### config.mk
export PLATFORM = ihp-sg13g2
export DESIGN_NAME = video_sync_shaper
export DESIGN_NICKNAME = d
export VERILOG_FILES = /design/src/rtl/video_sync_pkg.sv /design/src/rtl/sync_irq_counter.sv /design/src/rtl/video_sync_shaper.sv
export SDC_FILE = /design/constraint.sdc
export NUM_CORES = 1
export LEC_CHECK = 0
export BUFFER_PORTS_ARGS = -buffer_cell sg13g2_buf_4
export CAP_MARGIN = 25
export CORE_UTILIZATION = 30
export DETAILED_ROUTE_END_ITERATION = 12
export GPL_ROUTABILITY_DRIVEN = 1
export MAX_ROUTING_LAYER = Metal4
export PLACE_DENSITY = 0.53
export SLEW_MARGIN = 10
export SYNTH_ARGS = -nofsm -noshare
export SYNTH_HDL_FRONTEND = slang
export SYNTH_SLANG_ARGS = --single-unit
### constraint.sdc
create_clock -name clkvideo -period 0.95 [get_ports clkvideo]
set_clock_uncertainty 0.05 [all_clocks]
set_input_delay 0.095 -clock clkvideo [delete_from_list [all_inputs] [get_ports clkvideo]]
set_output_delay 0.095 -clock clkvideo [all_outputs]
set_load 0.05 [all_outputs]
### src/rtl/video_sync_pkg.sv
`default_nettype none
// +--------------------------------------------------------------------------+
// | Package     : video_sync_pkg                                             |
// | Description : Shared types and default constants for the video sync      |
// |               shaper: hsync FSM state encoding, default timing values    |
// |               and a small width helper.                                  |
// | Options     : SYNC_IRQ_EN (IRQ_LINES is only used when it is defined)    |
// | Revision    : 1.0 - initial release                                      |
// +--------------------------------------------------------------------------+
package video_sync_pkg;

   // States of the hsync shaping FSM.
   typedef enum logic [1:0] {
      ST_IDLE   = 2'd0,
      ST_DELAY  = 2'd1,
      ST_ACTIVE = 2'd2
   } hs_state_t;

   // Default timing, in character periods (hsync) and lines (vsync).
   localparam int HS_DELAY  = 2;
   localparam int HS_WIDTH  = 4;
   localparam int VS_LINES  = 26;
   // Raster-counter wrap point that raises the interrupt.
   localparam int IRQ_LINES = 52;

   function automatic int max_int(input int a, input int b);
      return (a > b) ? a : b;
   endfunction

endpackage
`default_nettype wire

### src/rtl/sync_irq_counter.sv
`default_nettype none
// +--------------------------------------------------------------------------+
// | Module      : sync_irq_counter                                           |
// | Description : 6-bit raster counter that raises an interrupt request      |
// |               every IRQ_LINES lines, and resynchronises to the frame on  |
// |               the second line end after shaped vsync starts.             |
// | Ports       : clk, rst_n      - clock, async active-low reset            |
// |               i_line_end      - one pulse per shaped hsync end           |
// |               i_vs_start      - one pulse when shaped vsync starts       |
// |               i_irq_ack       - one-cycle interrupt acknowledge          |
// |               o_irq           - registered interrupt request             |
// | Options     : only instantiated when SYNC_IRQ_EN is defined              |
// | Revision    : 1.0 - initial release                                      |
// +--------------------------------------------------------------------------+
module sync_irq_counter
   import video_sync_pkg::*;
(
   input  logic clk,
   input  logic rst_n,
   input  logic i_line_end,
   input  logic i_vs_start,
   input  logic i_irq_ack,
   output logic o_irq
);

   localparam logic [5:0] C_CNT_LAST = 6'(IRQ_LINES - 1);
   localparam logic [5:0] C_CNT_ONE  = 6'd1;

   logic [5:0] r_cnt;
   logic       r_irq;
   logic       r_track;   // a vsync started and its resync point is pending
   logic       r_seen;    // first line end after vsync start already passed

   logic [5:0] w_cnt_nxt;
   logic       w_set;
   logic       w_track_nxt;
   logic       w_seen_nxt;

   always_comb begin
      w_cnt_nxt   = r_cnt;
      w_set       = 1'b0;
      w_track_nxt = r_track;
      w_seen_nxt  = r_seen;
      if (i_vs_start) begin
         w_track_nxt = 1'b1;
         w_seen_nxt  = 1'b0;
      end
      if (i_line_end) begin
         if (r_track && r_seen) begin
            // Resync point: a count of 32 or more means a raster line was due.
            w_set       = r_cnt[5];
            w_cnt_nxt   = '0;
            w_track_nxt = 1'b0;
            w_seen_nxt  = 1'b0;
         end else begin
            if (r_track) begin
               w_seen_nxt = 1'b1;
            end
            if (r_cnt == C_CNT_LAST) begin
               w_cnt_nxt = '0;
               w_set     = 1'b1;
            end else begin
               w_cnt_nxt = r_cnt + C_CNT_ONE;
            end
         end
      end
      if (i_irq_ack) begin
         w_cnt_nxt[5] = 1'b0;
      end
   end

   always_ff @(posedge clk or negedge rst_n) begin
      if (!rst_n) begin
         r_cnt   <= '0;
         r_irq   <= 1'b0;
         r_track <= 1'b0;
         r_seen  <= 1'b0;
      end else begin
         r_cnt   <= w_cnt_nxt;
         // A set event wins over a simultaneous acknowledge.
         r_irq   <= w_set | (r_irq & ~i_irq_ack);
         r_track <= w_track_nxt;
         r_seen  <= w_seen_nxt;
      end
   end

   assign o_irq = r_irq;

endmodule
`default_nettype wire

### src/rtl/video_sync_shaper.sv
`default_nettype none
// +--------------------------------------------------------------------------+
// | Module      : video_sync_shaper                                          |
// | Description : Reshapes raw CRTC HSYNC/VSYNC into fixed-timing active-low |
// |               syncs for a scandoubler and blanks RGB during syncs.       |
// | Ports       : clkvideo, rst_n           - clock, async active-low reset  |
// |               ce_char                   - character-rate clock enable    |
// |               crtc_hsync, crtc_vsync    - raw CRTC syncs, active high    |
// |               ri, gi, bi                - unblanked colour in            |
// |               ro, go, bo                - blanked colour out (registered)|
// |               hsync/vsync/csync_ext_n   - shaped syncs, active low       |
// |               irq, irq_ack              - raster interrupt (option only) |
// | Options     : SYNC_IRQ_EN - adds the raster interrupt counter and the    |
// |               irq/irq_ack ports                                          |
// | Revision    : 1.0 - initial release                                      |
// +--------------------------------------------------------------------------+
module video_sync_shaper
   import video_sync_pkg::*;
#(
   parameter int HS_DELAY = video_sync_pkg::HS_DELAY,
   parameter int HS_WIDTH = video_sync_pkg::HS_WIDTH,
   parameter int VS_LINES = video_sync_pkg::VS_LINES
) (
   input  logic       clkvideo,
   input  logic       rst_n,
   input  logic       ce_char,
   input  logic       crtc_hsync,
   input  logic       crtc_vsync,
   input  logic [2:0] ri,
   input  logic [2:0] gi,
   input  logic [2:0] bi,
   output logic [2:0] ro,
   output logic [2:0] go,
   output logic [2:0] bo,
   output logic       hsync_ext_n,
   output logic       vsync_ext_n,
   output logic       csync_ext_n
`ifdef SYNC_IRQ_EN
   ,
   output logic       irq,
   input  logic       irq_ack
`endif
);

   localparam int C_HCNT_W = $clog2(max_int(HS_DELAY, HS_WIDTH) + 1);
   localparam int C_VCNT_W = $clog2(VS_LINES + 1);

   localparam logic [C_HCNT_W-1:0] C_DELAY_LAST = C_HCNT_W'(HS_DELAY - 1);
   localparam logic [C_HCNT_W-1:0] C_WIDTH_LAST = C_HCNT_W'(HS_WIDTH - 1);
   localparam logic [C_HCNT_W-1:0] C_HCNT_ONE   = C_HCNT_W'(1);
   localparam logic [C_VCNT_W-1:0] C_VS_LAST    = C_VCNT_W'(VS_LINES - 1);
   localparam logic [C_VCNT_W-1:0] C_VCNT_ONE   = C_VCNT_W'(1);

   hs_state_t             r_state;
   logic [C_HCNT_W-1:0]   r_hcnt;
   logic                  r_hs_prev;
   logic                  r_vs_prev;
   logic                  r_vs_armed;
   logic                  r_vs_active;
   logic [C_VCNT_W-1:0]   r_vcnt;

   logic w_hs_rise;
   logic w_hs_fall;
   logic w_vs_rise;
   logic w_hs_active;
   logic w_to_active;
   logic w_to_idle;

   always_comb begin
      w_hs_rise   = crtc_hsync & ~r_hs_prev;
      w_hs_fall   = ~crtc_hsync & r_hs_prev;
      w_vs_rise   = crtc_vsync & ~r_vs_prev;
      w_hs_active = (r_state == ST_ACTIVE);
      // A fall during DELAY takes priority over the terminal count.
      w_to_active = (r_state == ST_DELAY) && !w_hs_fall && ce_char &&
                    (r_hcnt == C_DELAY_LAST);
      w_to_idle   = (r_state == ST_ACTIVE) &&
                    (w_hs_fall || (ce_char && (r_hcnt == C_WIDTH_LAST)));
   end

   // Previous-cycle samples reset high so that a sync already high when
   // reset releases is not mistaken for a fresh rising edge.
   always_ff @(posedge clkvideo or negedge rst_n) begin
      if (!rst_n) begin
         r_hs_prev <= 1'b1;
         r_vs_prev <= 1'b1;
      end else begin
         r_hs_prev <= crtc_hsync;
         r_vs_prev <= crtc_vsync;
      end
   end

   // Hsync shaping FSM with its character counter.
   always_ff @(posedge clkvideo or negedge rst_n) begin
      if (!rst_n) begin
         r_state <= ST_IDLE;
         r_hcnt  <= '0;
      end else begin
         case (r_state)
            ST_IDLE: begin
               if (w_hs_rise) begin
                  r_state <= ST_DELAY;
                  r_hcnt  <= '0;
               end
            end
            ST_DELAY: begin
               if (w_hs_fall) begin
                  r_state <= ST_IDLE;
                  r_hcnt  <= '0;
               end else if (w_to_active) begin
                  r_state <= ST_ACTIVE;
                  r_hcnt  <= '0;
               end else if (ce_char) begin
                  r_hcnt  <= r_hcnt + C_HCNT_ONE;
               end
            end
            ST_ACTIVE: begin
               if (w_to_idle) begin
                  r_state <= ST_IDLE;
                  r_hcnt  <= '0;
               end else if (ce_char) begin
                  r_hcnt  <= r_hcnt + C_HCNT_ONE;
               end
            end
            default: begin
               r_state <= ST_IDLE;
               r_hcnt  <= '0;
            end
         endcase
      end
   end

   // Vsync: armed by a CRTC vsync rise, started at the next hsync start and
   // held for VS_LINES shaped hsync ends. The CRTC vsync fall is ignored.
   always_ff @(posedge clkvideo or negedge rst_n) begin
      if (!rst_n) begin
         r_vs_armed  <= 1'b0;
         r_vs_active <= 1'b0;
         r_vcnt      <= '0;
      end else begin
         if (w_vs_rise && !r_vs_active) begin
            r_vs_armed <= 1'b1;
         end
         if (w_to_active && r_vs_armed) begin
            r_vs_armed  <= 1'b0;
            r_vs_active <= 1'b1;
            r_vcnt      <= '0;
         end else if (w_to_idle && r_vs_active) begin
            if (r_vcnt == C_VS_LAST) begin
               r_vs_active <= 1'b0;
               r_vcnt      <= '0;
            end else begin
               r_vcnt      <= r_vcnt + C_VCNT_ONE;
            end
         end
      end
   end

   // Registered outputs: syncs and blanked colour share one cycle of latency.
   always_ff @(posedge clkvideo or negedge rst_n) begin
      if (!rst_n) begin
         hsync_ext_n <= 1'b1;
         vsync_ext_n <= 1'b1;
         csync_ext_n <= 1'b1;
         ro          <= '0;
         go          <= '0;
         bo          <= '0;
      end else begin
         hsync_ext_n <= ~w_hs_active;
         vsync_ext_n <= ~r_vs_active;
         csync_ext_n <= ~(w_hs_active ^ r_vs_active);
         if (w_hs_active || r_vs_active) begin
            ro <= '0;
            go <= '0;
            bo <= '0;
         end else begin
            ro <= ri;
            go <= gi;
            bo <= bi;
         end
      end
   end

`ifdef SYNC_IRQ_EN
   logic w_vs_start;

   assign w_vs_start = w_to_active & r_vs_armed;

   sync_irq_counter u_irq (
      .clk        (clkvideo),
      .rst_n      (rst_n),
      .i_line_end (w_to_idle),
      .i_vs_start (w_vs_start),
      .i_irq_ack  (irq_ack),
      .o_irq      (irq)
   );
`endif

endmodule
`default_nettype wire
==> out/metrics.yaml, run 1 <==
synthesis.area_mm2: 0.00219
fin_crit_ns: 0.931
grt_max_degree: 9
placedCellCount: 163
p_per_area_mw_per_mm2: 1300
die_w_um: 120
rsz0062_at_grt: "true"
muxShareOfSynthArea_pct: 0
synth-simple-area-share_pct: 22.7
fin_crit_sh_pct: 98.0
metal4_length_um: 98
wl_metal3_um: 1550
maxCapViolCount: 0
wirelength_metal2_um: 2290
synth_seq_area_share_pct: 58.3
clockBufferDepth: 2
core_mm2: 0.00707
clk_pin_slew_ns: 0.05
final_cells: 189
fill_cells: 446
drcViolationCount: 0
crit_slowest_cell: "dfrbpq_1"
worst_setup_path_end_kind: "flip-flop"
synth_compound_area_share_pct: 13.9
synth_comb_area_leader: "simple AND/OR/NAND/NOR gates"
required_ns: 0.97
grt_pass1_vias: 1084
area_growth_pct: 38.3
critPathMaxFanout: 8
io_pins: 26
fanout_violations: 0
reg2reg_to: "bo[1]$_DFF_PN0_"
yosysUniqueCellTypes: 30
slew_viol_final: 0
cts_root_buffer: "buf_4"
reg2regPathDepth: 5
grt_first_pass_wirelength_um: 6280
ir_drop_v: 0.00918
critPathTopFamily: "simple AND/OR/NAND/NOR gates"
routed_wl_um: 3940
synthXorXnorAreaFrac_pct: 1.99
vias: 1075
fmax_ghz: 1.07
port_buffers: 25
crit_type: "flip-flop to flip-flop"
initial_core_util_pct: 30.9
critPathLaunch: "r_state[1]$_DFFE_PN0P_"
synth_area_leaders: "dfrbpq_1 58%, and2_1 5.8%, o21ai_1 5.0%"
worstPathArrival_ns: 0.96
hold_viol: 0
dp_hpwl_um: 3020
cpPeakStageDelay_ns: 0.20
power.total_mw: 3.92
netlist_top_cells_count: "26 x dfrbpq_1, 14 x and2_1, 12 x o21ai_1"
regArea_mm2: 0.00128
gr-usage-all-layers_pct: 5.40
htreeDepth: 2
drtIter0Drc: 72
multi_input_area_um2: 856
slew_headroom_pct: 89.8
drtAntennaViolNets: 0
yosys.area.top_type: "dfrbpq_1"
num_rows: 22
synth_top_area_share_pct: 58.3
r2r_start: "r_state[1]$_DFFE_PN0P_"
antenna_found_initial: 0
r2r_slack_ns: 0.02
tightestPinTransition_ns: 0.256
antenna_cells: 0
yosysWarnings: 1
clock_sinks: 26
synth_most_common_cell: "dfrbpq_1"
crit_buf_inv: 2
die-area_mm2: 0.0145
crit_chain: "nor2b_2 -> buf_1 -> nor2_1 -> buf_2 -> and2_1"
setup_viol: 0
numCtsBuffers: 5
nWellTaps: 0
syn_avg_cell_area_um2: 18.2
synth_flop_cell: "dfrbpq_1"
gp_congestion: 0.561
grt_overflow: 0
ys_ff_latch: 26
insertion_delay_ns: 0.19
top_layer: "Metal4"
syn-num-nets: 134
drt_pass1_iterations: 4
netlist_instances: 120
viasPerCell: 5.69
p_leak_nw: 269
drive_gt1_share_pct: 25.4
tritoncts: "built"
die_y_um: 120
hold_path_class: "input pin to asynchronous set/reset pin"
critPathLaunchType: "flip-flop"
wl_per_cell_um: 20.8
nets: 203
status: "complete, no violations"
-- metrics by stage --
| stage | hold WS [ns] | setup WS (ns) | area (um^2) | setup TNS [ns] | utilization, % |
|---|---|---|---|---|---|
| floorplan | 0.0958 | 0.0198 | 2190 | 0 | - |
| global placement | 0.186 | 0.00460 | 2680 | 0 | 37.9 |
| detailed placement | 0.187 | -0.00594 | 2680 | -0.00594 | 37.9 |
| CTS | 0.0371 | 0.00119 | 2960 | 0 | 42.0 |
| global route | 0.0284 | -0.0454 | 3020 | -0.355 | 42.8 |
| finish | 0.0473 | 0.0194 | 3020 | 0 | 42.8 |
-- sequential cells by signal, summed over array words and instances, names as in the netlist --
| signal | cells |
|---|---|
| csync_ext_n | 1 |
| r_state | 2 |
| vsync_ext_n | 1 |
| r_hs_prev | 1 |
| r_vs_armed | 1 |
| r_vcnt | 5 |
| bo | 3 |
| r_hcnt | 3 |
| ro | 3 |
| go | 3 |
| hsync_ext_n | 1 |
| r_vs_active | 1 |
| r_vs_prev | 1 |
-- how the worst max path moves through the flow --
stage                                        to  slack [ns]  cells after the start
final                           bo[1]$_DFF_PN0_        0.02                      5
after global routing      r_hcnt[0]$_DFFE_PN0P_       -0.05                      4
after CTS                 r_hcnt[0]$_DFFE_PN0P_       0.001                      4
after global placement    r_vcnt[1]$_DFFE_PN0P_       0.005                      4
after detailed placement  r_vcnt[1]$_DFFE_PN0P_      -0.006                      4
after floorplan           r_vcnt[2]$_DFFE_PN0P_        0.02                      4
-- layout by cell type (no fill, tap or decap), types with 3 or more instances in the layout --
master,n
buf_4,30
a21o_1,3
dfrbpq_1,22
a21oi_1,8
dfrbpq_2,4
nor2_1,7
nand4_1,5
buf_1,22
inv_1,9
or2_1,3
buf_2,7
o21ai_1,12
and2_1,13
nand2_1,5
a221oi_1,4
dlygate4sd3_1,11
-- cell families (layout without fill, tap and decap cells) --
kind of cell,after synthesis,count (layout)
flops,26,26
buf+inv,10,79
compound gates,29,29
xor+xnor,3,3
simple gates,52,52
-- area by class of cell --
class,instances,area share [%]
clock buffer,5,2.40
clock inverter,2,0.360
inverter,7,1.26
multi-input combinational,84,28.3
sequential,26,42.4
timing repair buffer,65,25.3
-- worst reg2reg max path, stage delays in order, from the launching register on --
cell and delay [ns]:
dfrbpq_1 0.20, nor2b_2 0.17, buf_1 0.13, nor2_1 0.05, buf_2 0.12, and2_1 0.10
-- per-layer routing --
metal	vias up	GRT usage, %
Metal4	0	0
Metal3	22	5.81
Metal2	473	10.3
Metal5	-	-
Metal1	580	-
-- power breakdown --
group,internal [mW],switching (mW),total (mW)
combinational,0.587,0.760,1.35
clock,0.201,0.220,0.421
sequential,1.99,0.162,2.16
total,2.78,1.14,3.92
-- what timing repair did --
item,in CTS,in global routing
setup buffers,2,6
endpoints found under the hold margin,11,0
hold buffers,11,0
pin swaps,2,21
endpoints found under the setup margin,8,19
resized for setup,3,6
No activity file was read; power rests on OpenSTA's default activity.
==> run 2, diff against run 1 <==
Settings changed: PLACE_DENSITY 0.53 to 0.51.
Clock period 0.95 ns to 1 ns, I/O delays scaled along.
==> run 2 against run 1 <==
  * Final cell count decreased by 4.8%
  * Cell area fell by 0.78%
  * Critical path type unchanged
  * Register-to-register slack better by 0.04 ns
  * Sequential share of layout area up 0.45 points
  * Largest cell class unchanged
  * Highest routed layer unchanged
==> out/metrics.yaml, run 2 (synthesis gave the netlist of run 1 again) <==
nWellTaps: 0  # unchanged
die-area_mm2: 0.0145  # unchanged
fin_setup_tns_ns: 0  # unchanged
die_y_um: 120  # unchanged
power.total_mw: 3.77  # -4.0%
tritoncts: "built"
initial_core_util_pct: 30.9  # unchanged
viasPerCell: 5.68  # -0.18%
clock_sinks: 26  # unchanged
die_w_um: 120  # unchanged
insertion_delay_ns: 0.19  # about the same
crit_type: "flip-flop to flip-flop"
wl_metal3_um: 1390  # -11%
drtIter0Drc: 75  # +4.2%
cts_root_buffer: "buf_4"
routed_wl_um: 4030  # +2.3%
largest_reg_flops: 5  # unchanged
p_per_area_mw_per_mm2: 1260  # -3.2%
critPathMaxFanout: 7  # -1
fmax_ghz: 1.06  # -1.3%
final_common_cell: "buf_4"
dp_hpwl_um: 2870  # -5.2%
antenna_found_initial: 0  # unchanged
worst_setup_path_end_kind: "flip-flop"
drt_pass1_iterations: 4  # unchanged
worstPathArrival_ns: 0.97  # about the same
htreeDepth: 2  # unchanged
num_rows: 22  # unchanged
wl_per_cell_um: 22.4  # +7.5%
p_comb_share_pct: 34.1  # -0.2 points
sw_frac_of_total_pct: 29.0  # -0.089 points
slew_viol_final: 0  # unchanged
metal4_length_um: 78  # -20%
gr-usage-all-layers_pct: 5.56  # +0.16 points
setup_viol: 0  # unchanged
antenna_cells: 0  # unchanged
clk_pin_slew_ns: 0.05  # about the same
vias: 1022  # -4.9%
gp_congestion: 0.550  # -1.9%
hold_viol: 0  # unchanged
drive_gt1_share_pct: 28.9  # +3.5 points
p_leak_nw: 272  # +0.86%
core_mm2: 0.00707  # unchanged
grt_first_pass_wirelength_um: 6310  # +0.57%
fin_crit_sh_pct: 94.3  # -3.6 points
port_buffers: 25  # unchanged
wirelength_metal2_um: 2570  # +12%
ir_drop_v: 0.00410  # -55%
grt_max_degree: 9  # unchanged
fanout_violations: 0  # unchanged
p_clk_share_pct: 10.7  # about the same
area_growth_pct: 37.3
critPathLaunchType: "flip-flop"
top_register: "r_vcnt"
fill_cells: 444  # -0.45%
r2r_slack_ns: 0.06  # +0.04 ns
maxCapViolCount: 0  # unchanged
grt_overflow: 0  # unchanged
status: "complete, no violations"
required_ns: 1.03  # +0.06 ns
final_cell_mix: "30 x buf_4, 20 x dfrbpq_1, 13 x and2_1, 13 x buf_1, 12 x o21ai_1"
nets: 194  # -4.4%
drcViolationCount: 0  # unchanged
numCtsBuffers: 5  # unchanged
tightestPinTransition_ns: 0.221  # -0.0349 ns
p_int_mw: 2.67  # -3.9%
hold_path_class: "input pin to asynchronous set/reset pin"
rsz0062_at_grt: "true"
clockBufferDepth: 2  # unchanged
pwr-share-seq_pct: 55.2  # +0.2 points
fin_crit_ns: 0.943  # +0.0125 ns
holdWs_ns: 0.0636  # +0.0163 ns
drtAntennaViolNets: 0  # unchanged
slew_headroom_pct: 91.2  # +1.4 points
p_sw_mw: 1.09  # -4.3%
grt_pass1_vias: 1044  # -3.7%
io_pins: 26  # unchanged
## run 2: cell count changes in the layout (fill, tap and decap cells not counted), sizes merged
cell | previous run | this run
buf | 59 | 50
## run 2: what timing repair did
action | CTS | global route
pin swaps | 1 | 11
resized for setup | 1 | 15
hold buffers | 10 | 1
hold endpoints to repair | 10 | 1
setup endpoints to repair | 3 | 19
setup buffers | 5 | 5
## run 2: worst paths after layout
path                                             start                     end  cells after the start
worst max-delay path             r_hcnt[1]$_DFFE_PN0P_   r_vcnt[2]$_DFFE_PN0P_                      5
worst min-delay path                             rst_n   r_vcnt[0]$_DFFE_PN0P_                      1
worst max register to register   r_hcnt[1]$_DFFE_PN0P_   r_vcnt[2]$_DFFE_PN0P_                      5
worst min register to register  r_vs_armed$_DFFE_PN0P_  r_vs_armed$_DFFE_PN0P_                      2
max in group asynchronous                        rst_n   vsync_ext_n$_DFF_PN1_                      2
min in group clkvideo                       crtc_hsync  r_state[0]$_DFFE_PN0P_                      3
## run 2: critical path: stages (launching register included)
cell,delay [ns]
dfrbpq_1,0.20
nor2b_2,0.14
a21oi_2,0.14
buf_2,0.11
o21ai_1,0.11
a21oi_2,0.07
## run 2: routing by layer
metal	GRT usage, %	vias up	part of all wire, %
Metal1	-	563	-
Metal2	11.1	441	64
Metal3	5.38	18	34
Metal4	0.264	0	1.9
Metal5	-	-	0
## run 2: area by class of cell
class                           count  area [um^2]  area share [%]
Clock buffer                        5         72.6            2.42
Timing Repair Buffer               56          729            24.3
Clock inverter                      2         10.9           0.363
Multi-Input combinational cell     84          864            28.8
Inverter                            7         39.9            1.33
Sequential cell                    26         1280            42.8
## run 2: metrics by stage
step / worst slack, ns / cells / cell area, um^2 / utilization [%]
6_report: 0.0569 / 180 / 3000 / 42.5
5_1_grt: -0.0192 / 180 / 3000 / 42.5
4_1_cts: 0.0116 / 175 / 2920 / 41.3
3_3_place_gp: 0.0134 / 153 / 2640 / 37.3
3_5_place_dp: -0.0148 / 153 / 2640 / 37.3
2_1_floorplan: 0.0698 / 120 / 2190 / -
## run 2: power groups by stage
stage / clock [mW] / combinational, mW / sequential, mW
final: 0.405 / 1.28 / 2.08
after global routing: 0.451 / 1.40 / 2.12
after CTS: 0.414 / 1.24 / 2.06
after detailed placement: 0 / 1.20 / 2.08
after global placement: 0 / 1.20 / 2.07
after floorplan: 0 / 0.584 / 2.21
==> run 3, diff against run 2 <==
Settings changed: PLACE_DENSITY 0.51 to 0.53.
Clock period 1 ns to 0.82 ns, I/O delays scaled along.
==> run 3 against run 2 <==
  * The run now ends with negative setup slack unresolved
  * Global-route usage increased by 1.1 points
  * Critical path depth increased by 1
  * Register-to-register slack worse by 0.19 ns
  * Sequential power is 21% higher
  * Clock power is 31% higher
  * Final cell count rose by 22%
==> out/metrics.yaml, run 3 (synthesis gave the netlist of run 1 again) <==
crit_type: "flip-flop to flip-flop"
area_growth_pct: 51.5
drtIter0Drc: 69  # -8.0%
fin_crit_ns: 0.957  # +0.0139 ns
tritoncts: "built"
viasPerCell: 5.48  # -3.5%
p_leak_nw: 255  # -6.3%
largest_reg_flops: 5  # unchanged
maxCapViolCount: 0  # unchanged
clk_pin_slew_ns: 0.05  # about the same
htreeDepth: 2  # unchanged
slew_viol_final: 0  # unchanged
clockBufferDepth: 2  # unchanged
rsz0062_at_grt: "true"
die_w_um: 120  # unchanged
critPathLaunchType: "flip-flop"
drtAntennaViolNets: 0  # unchanged
status: "complete, but fails checks"
tightestPinTransition_ns: 0.176  # -0.0450 ns
hold_viol: 0  # unchanged
port_buffers: 25  # unchanged
gr-usage-all-layers_pct: 6.64  # +1.1 points
postLayoutCellArea_mm2: 0.00331  # +10%
critPathMaxFanout: 4  # -3
cts_root_buffer: "buf_4"
gp_congestion: 0.558  # +1.4%
fanout_violations: 0  # unchanged
setup_viol: 20  # +20
ir_drop_v: 0.00748  # +82%
worstPathArrival_ns: 0.99  # +0.02 ns
dp_slack_ns: -0.135  # -0.120 ns
slew_headroom_pct: 93.0  # +1.8 points
fin_crit_sh_pct: 117  # +22 points
required_ns: 0.86  # -0.17 ns
insertion_delay_ns: 0.20  # about the same
antenna_cells: 0  # unchanged
io_pins: 26  # unchanged
grt_pass1_vias: 1260  # +21%
num_rows: 22  # unchanged
grt_overflow: 0  # unchanged
routed_wl_um: 4670  # +16%
worst_setup_path_end_kind: "flip-flop"
p_per_area_mw_per_mm2: 1490  # +18%
drive_gt1_share_pct: 27.7  # -1.2 points
grt_first_pass_wirelength_um: 7590  # +20%
die_y_um: 120  # unchanged
final_cells: 220  # +22%
power.total_mw: 4.92  # +31%
violations: "negative setup slack"
reg2regPathDepth: 6  # +1
nets: 233  # +20%
worst_slack_ns: -0.137  # -0.194 ns
grt_max_degree: 9  # unchanged
fmax_ghz: 1.04  # -1.5%
dp_hpwl_um: 3380  # +18%
vias: 1206  # +18%
core_mm2: 0.00707  # unchanged
critPathLaunch: "r_state[1]$_DFFE_PN0P_"
nWellTaps: 0  # unchanged
initial_core_util_pct: 30.9  # unchanged
top_register: "r_vcnt"
clock_sinks: 26  # unchanged
r2r_start: "r_state[1]$_DFFE_PN0P_"
final_common_cell: "buf_1"
placedCellCount: 189  # +24%
die-area_mm2: 0.0145  # unchanged
wl_per_cell_um: 21.2  # -5.1%
drcViolationCount: 0  # unchanged
antenna_found_initial: 0  # unchanged
numCtsBuffers: 5  # unchanged
drt_pass1_iterations: 4  # unchanged
place_area_mm2: 0.00288  # +9.4%
final_cell_mix: "52 x buf_1, 30 x buf_4, 21 x dfrbpq_1, 13 x and2_1, 12 x o21ai_1"
hold_path_class: "input pin to asynchronous set/reset pin"
## run 3: changes by cell type in the layout (fill, tap and decap cells not counted), sizes merged
cell / previous run / this run
buf: 50 / 91
dlygate4sd3: 11 / 10
## run 3: worst paths after layout
path | slack [ns] | end
min | 0.03 | r_vcnt[1]$_DFFE_PN0P_
min in group clkvideo | 0.03 | r_hs_prev$_DFF_PN1_
max reg2reg | -0.14 | r_hcnt[1]$_DFFE_PN0P_
max in group asynchronous | 0.49 | ro[2]$_DFF_PN0_
max | -0.14 | r_hcnt[1]$_DFFE_PN0P_
min reg2reg | 0.24 | r_vs_armed$_DFFE_PN0P_
## run 3: layout make-up
cell class | instances | area [um^2]
inverters | 7 | 39.9
clock buffers | 6 | 79.8
flip-flops and latches | 26 | 1280
repair buffers | 95 | 1010
multi-input cells | 84 | 893
clock inverters | 2 | 10.9
fillers | 432 | 3750
## run 3: timing repair
item	CTS	global route
gates resized for setup	8	12
setup buffers	11	2
endpoints found under the setup margin	20	22
endpoints found under the hold margin	10	0
hold buffers	10	0
pin swaps	12	12
## run 3: stage by stage
| step | TNS [ns] | utilization, % | hold slack (ns) |
|---|---|---|---|
| after floorplan | -0.500 | - | 0.0828 |
| after global placement | -1.10 | 40.8 | 0.166 |
| after detailed placement | -1.56 | 40.8 | 0.173 |
| after CTS | -1.88 | 46.1 | 0.0211 |
| after global routing | -3.12 | 46.9 | 0.0199 |
| final | -1.73 | 46.9 | 0.0274 |
## run 3: per-layer routing
layer | track usage (%) | wire length (um) | up-vias
Metal5 | - | 0 | -
Metal4 | 0.264 | 149 | 0
Metal3 | 7.52 | 2160 | 23
Metal2 | 11.9 | 2360 | 540
Metal1 | - | - | 643
## run 3: critical path, stage by stage (launching register included)
cell and delay (ns):
dfrbpq_2 0.21, buf_2 0.08, buf_1 0.07, nor2_2 0.04, a221oi_1 0.18, or2_1 0.12, and3_1 0.10
## run 3: report_power, final
group | internal, mW | switching [mW] | total, mW
clock network | 0.247 | 0.282 | 0.529
registers | 2.32 | 0.194 | 2.51
logic | 0.897 | 0.988 | 1.88
total | 3.46 | 1.46 | 4.92
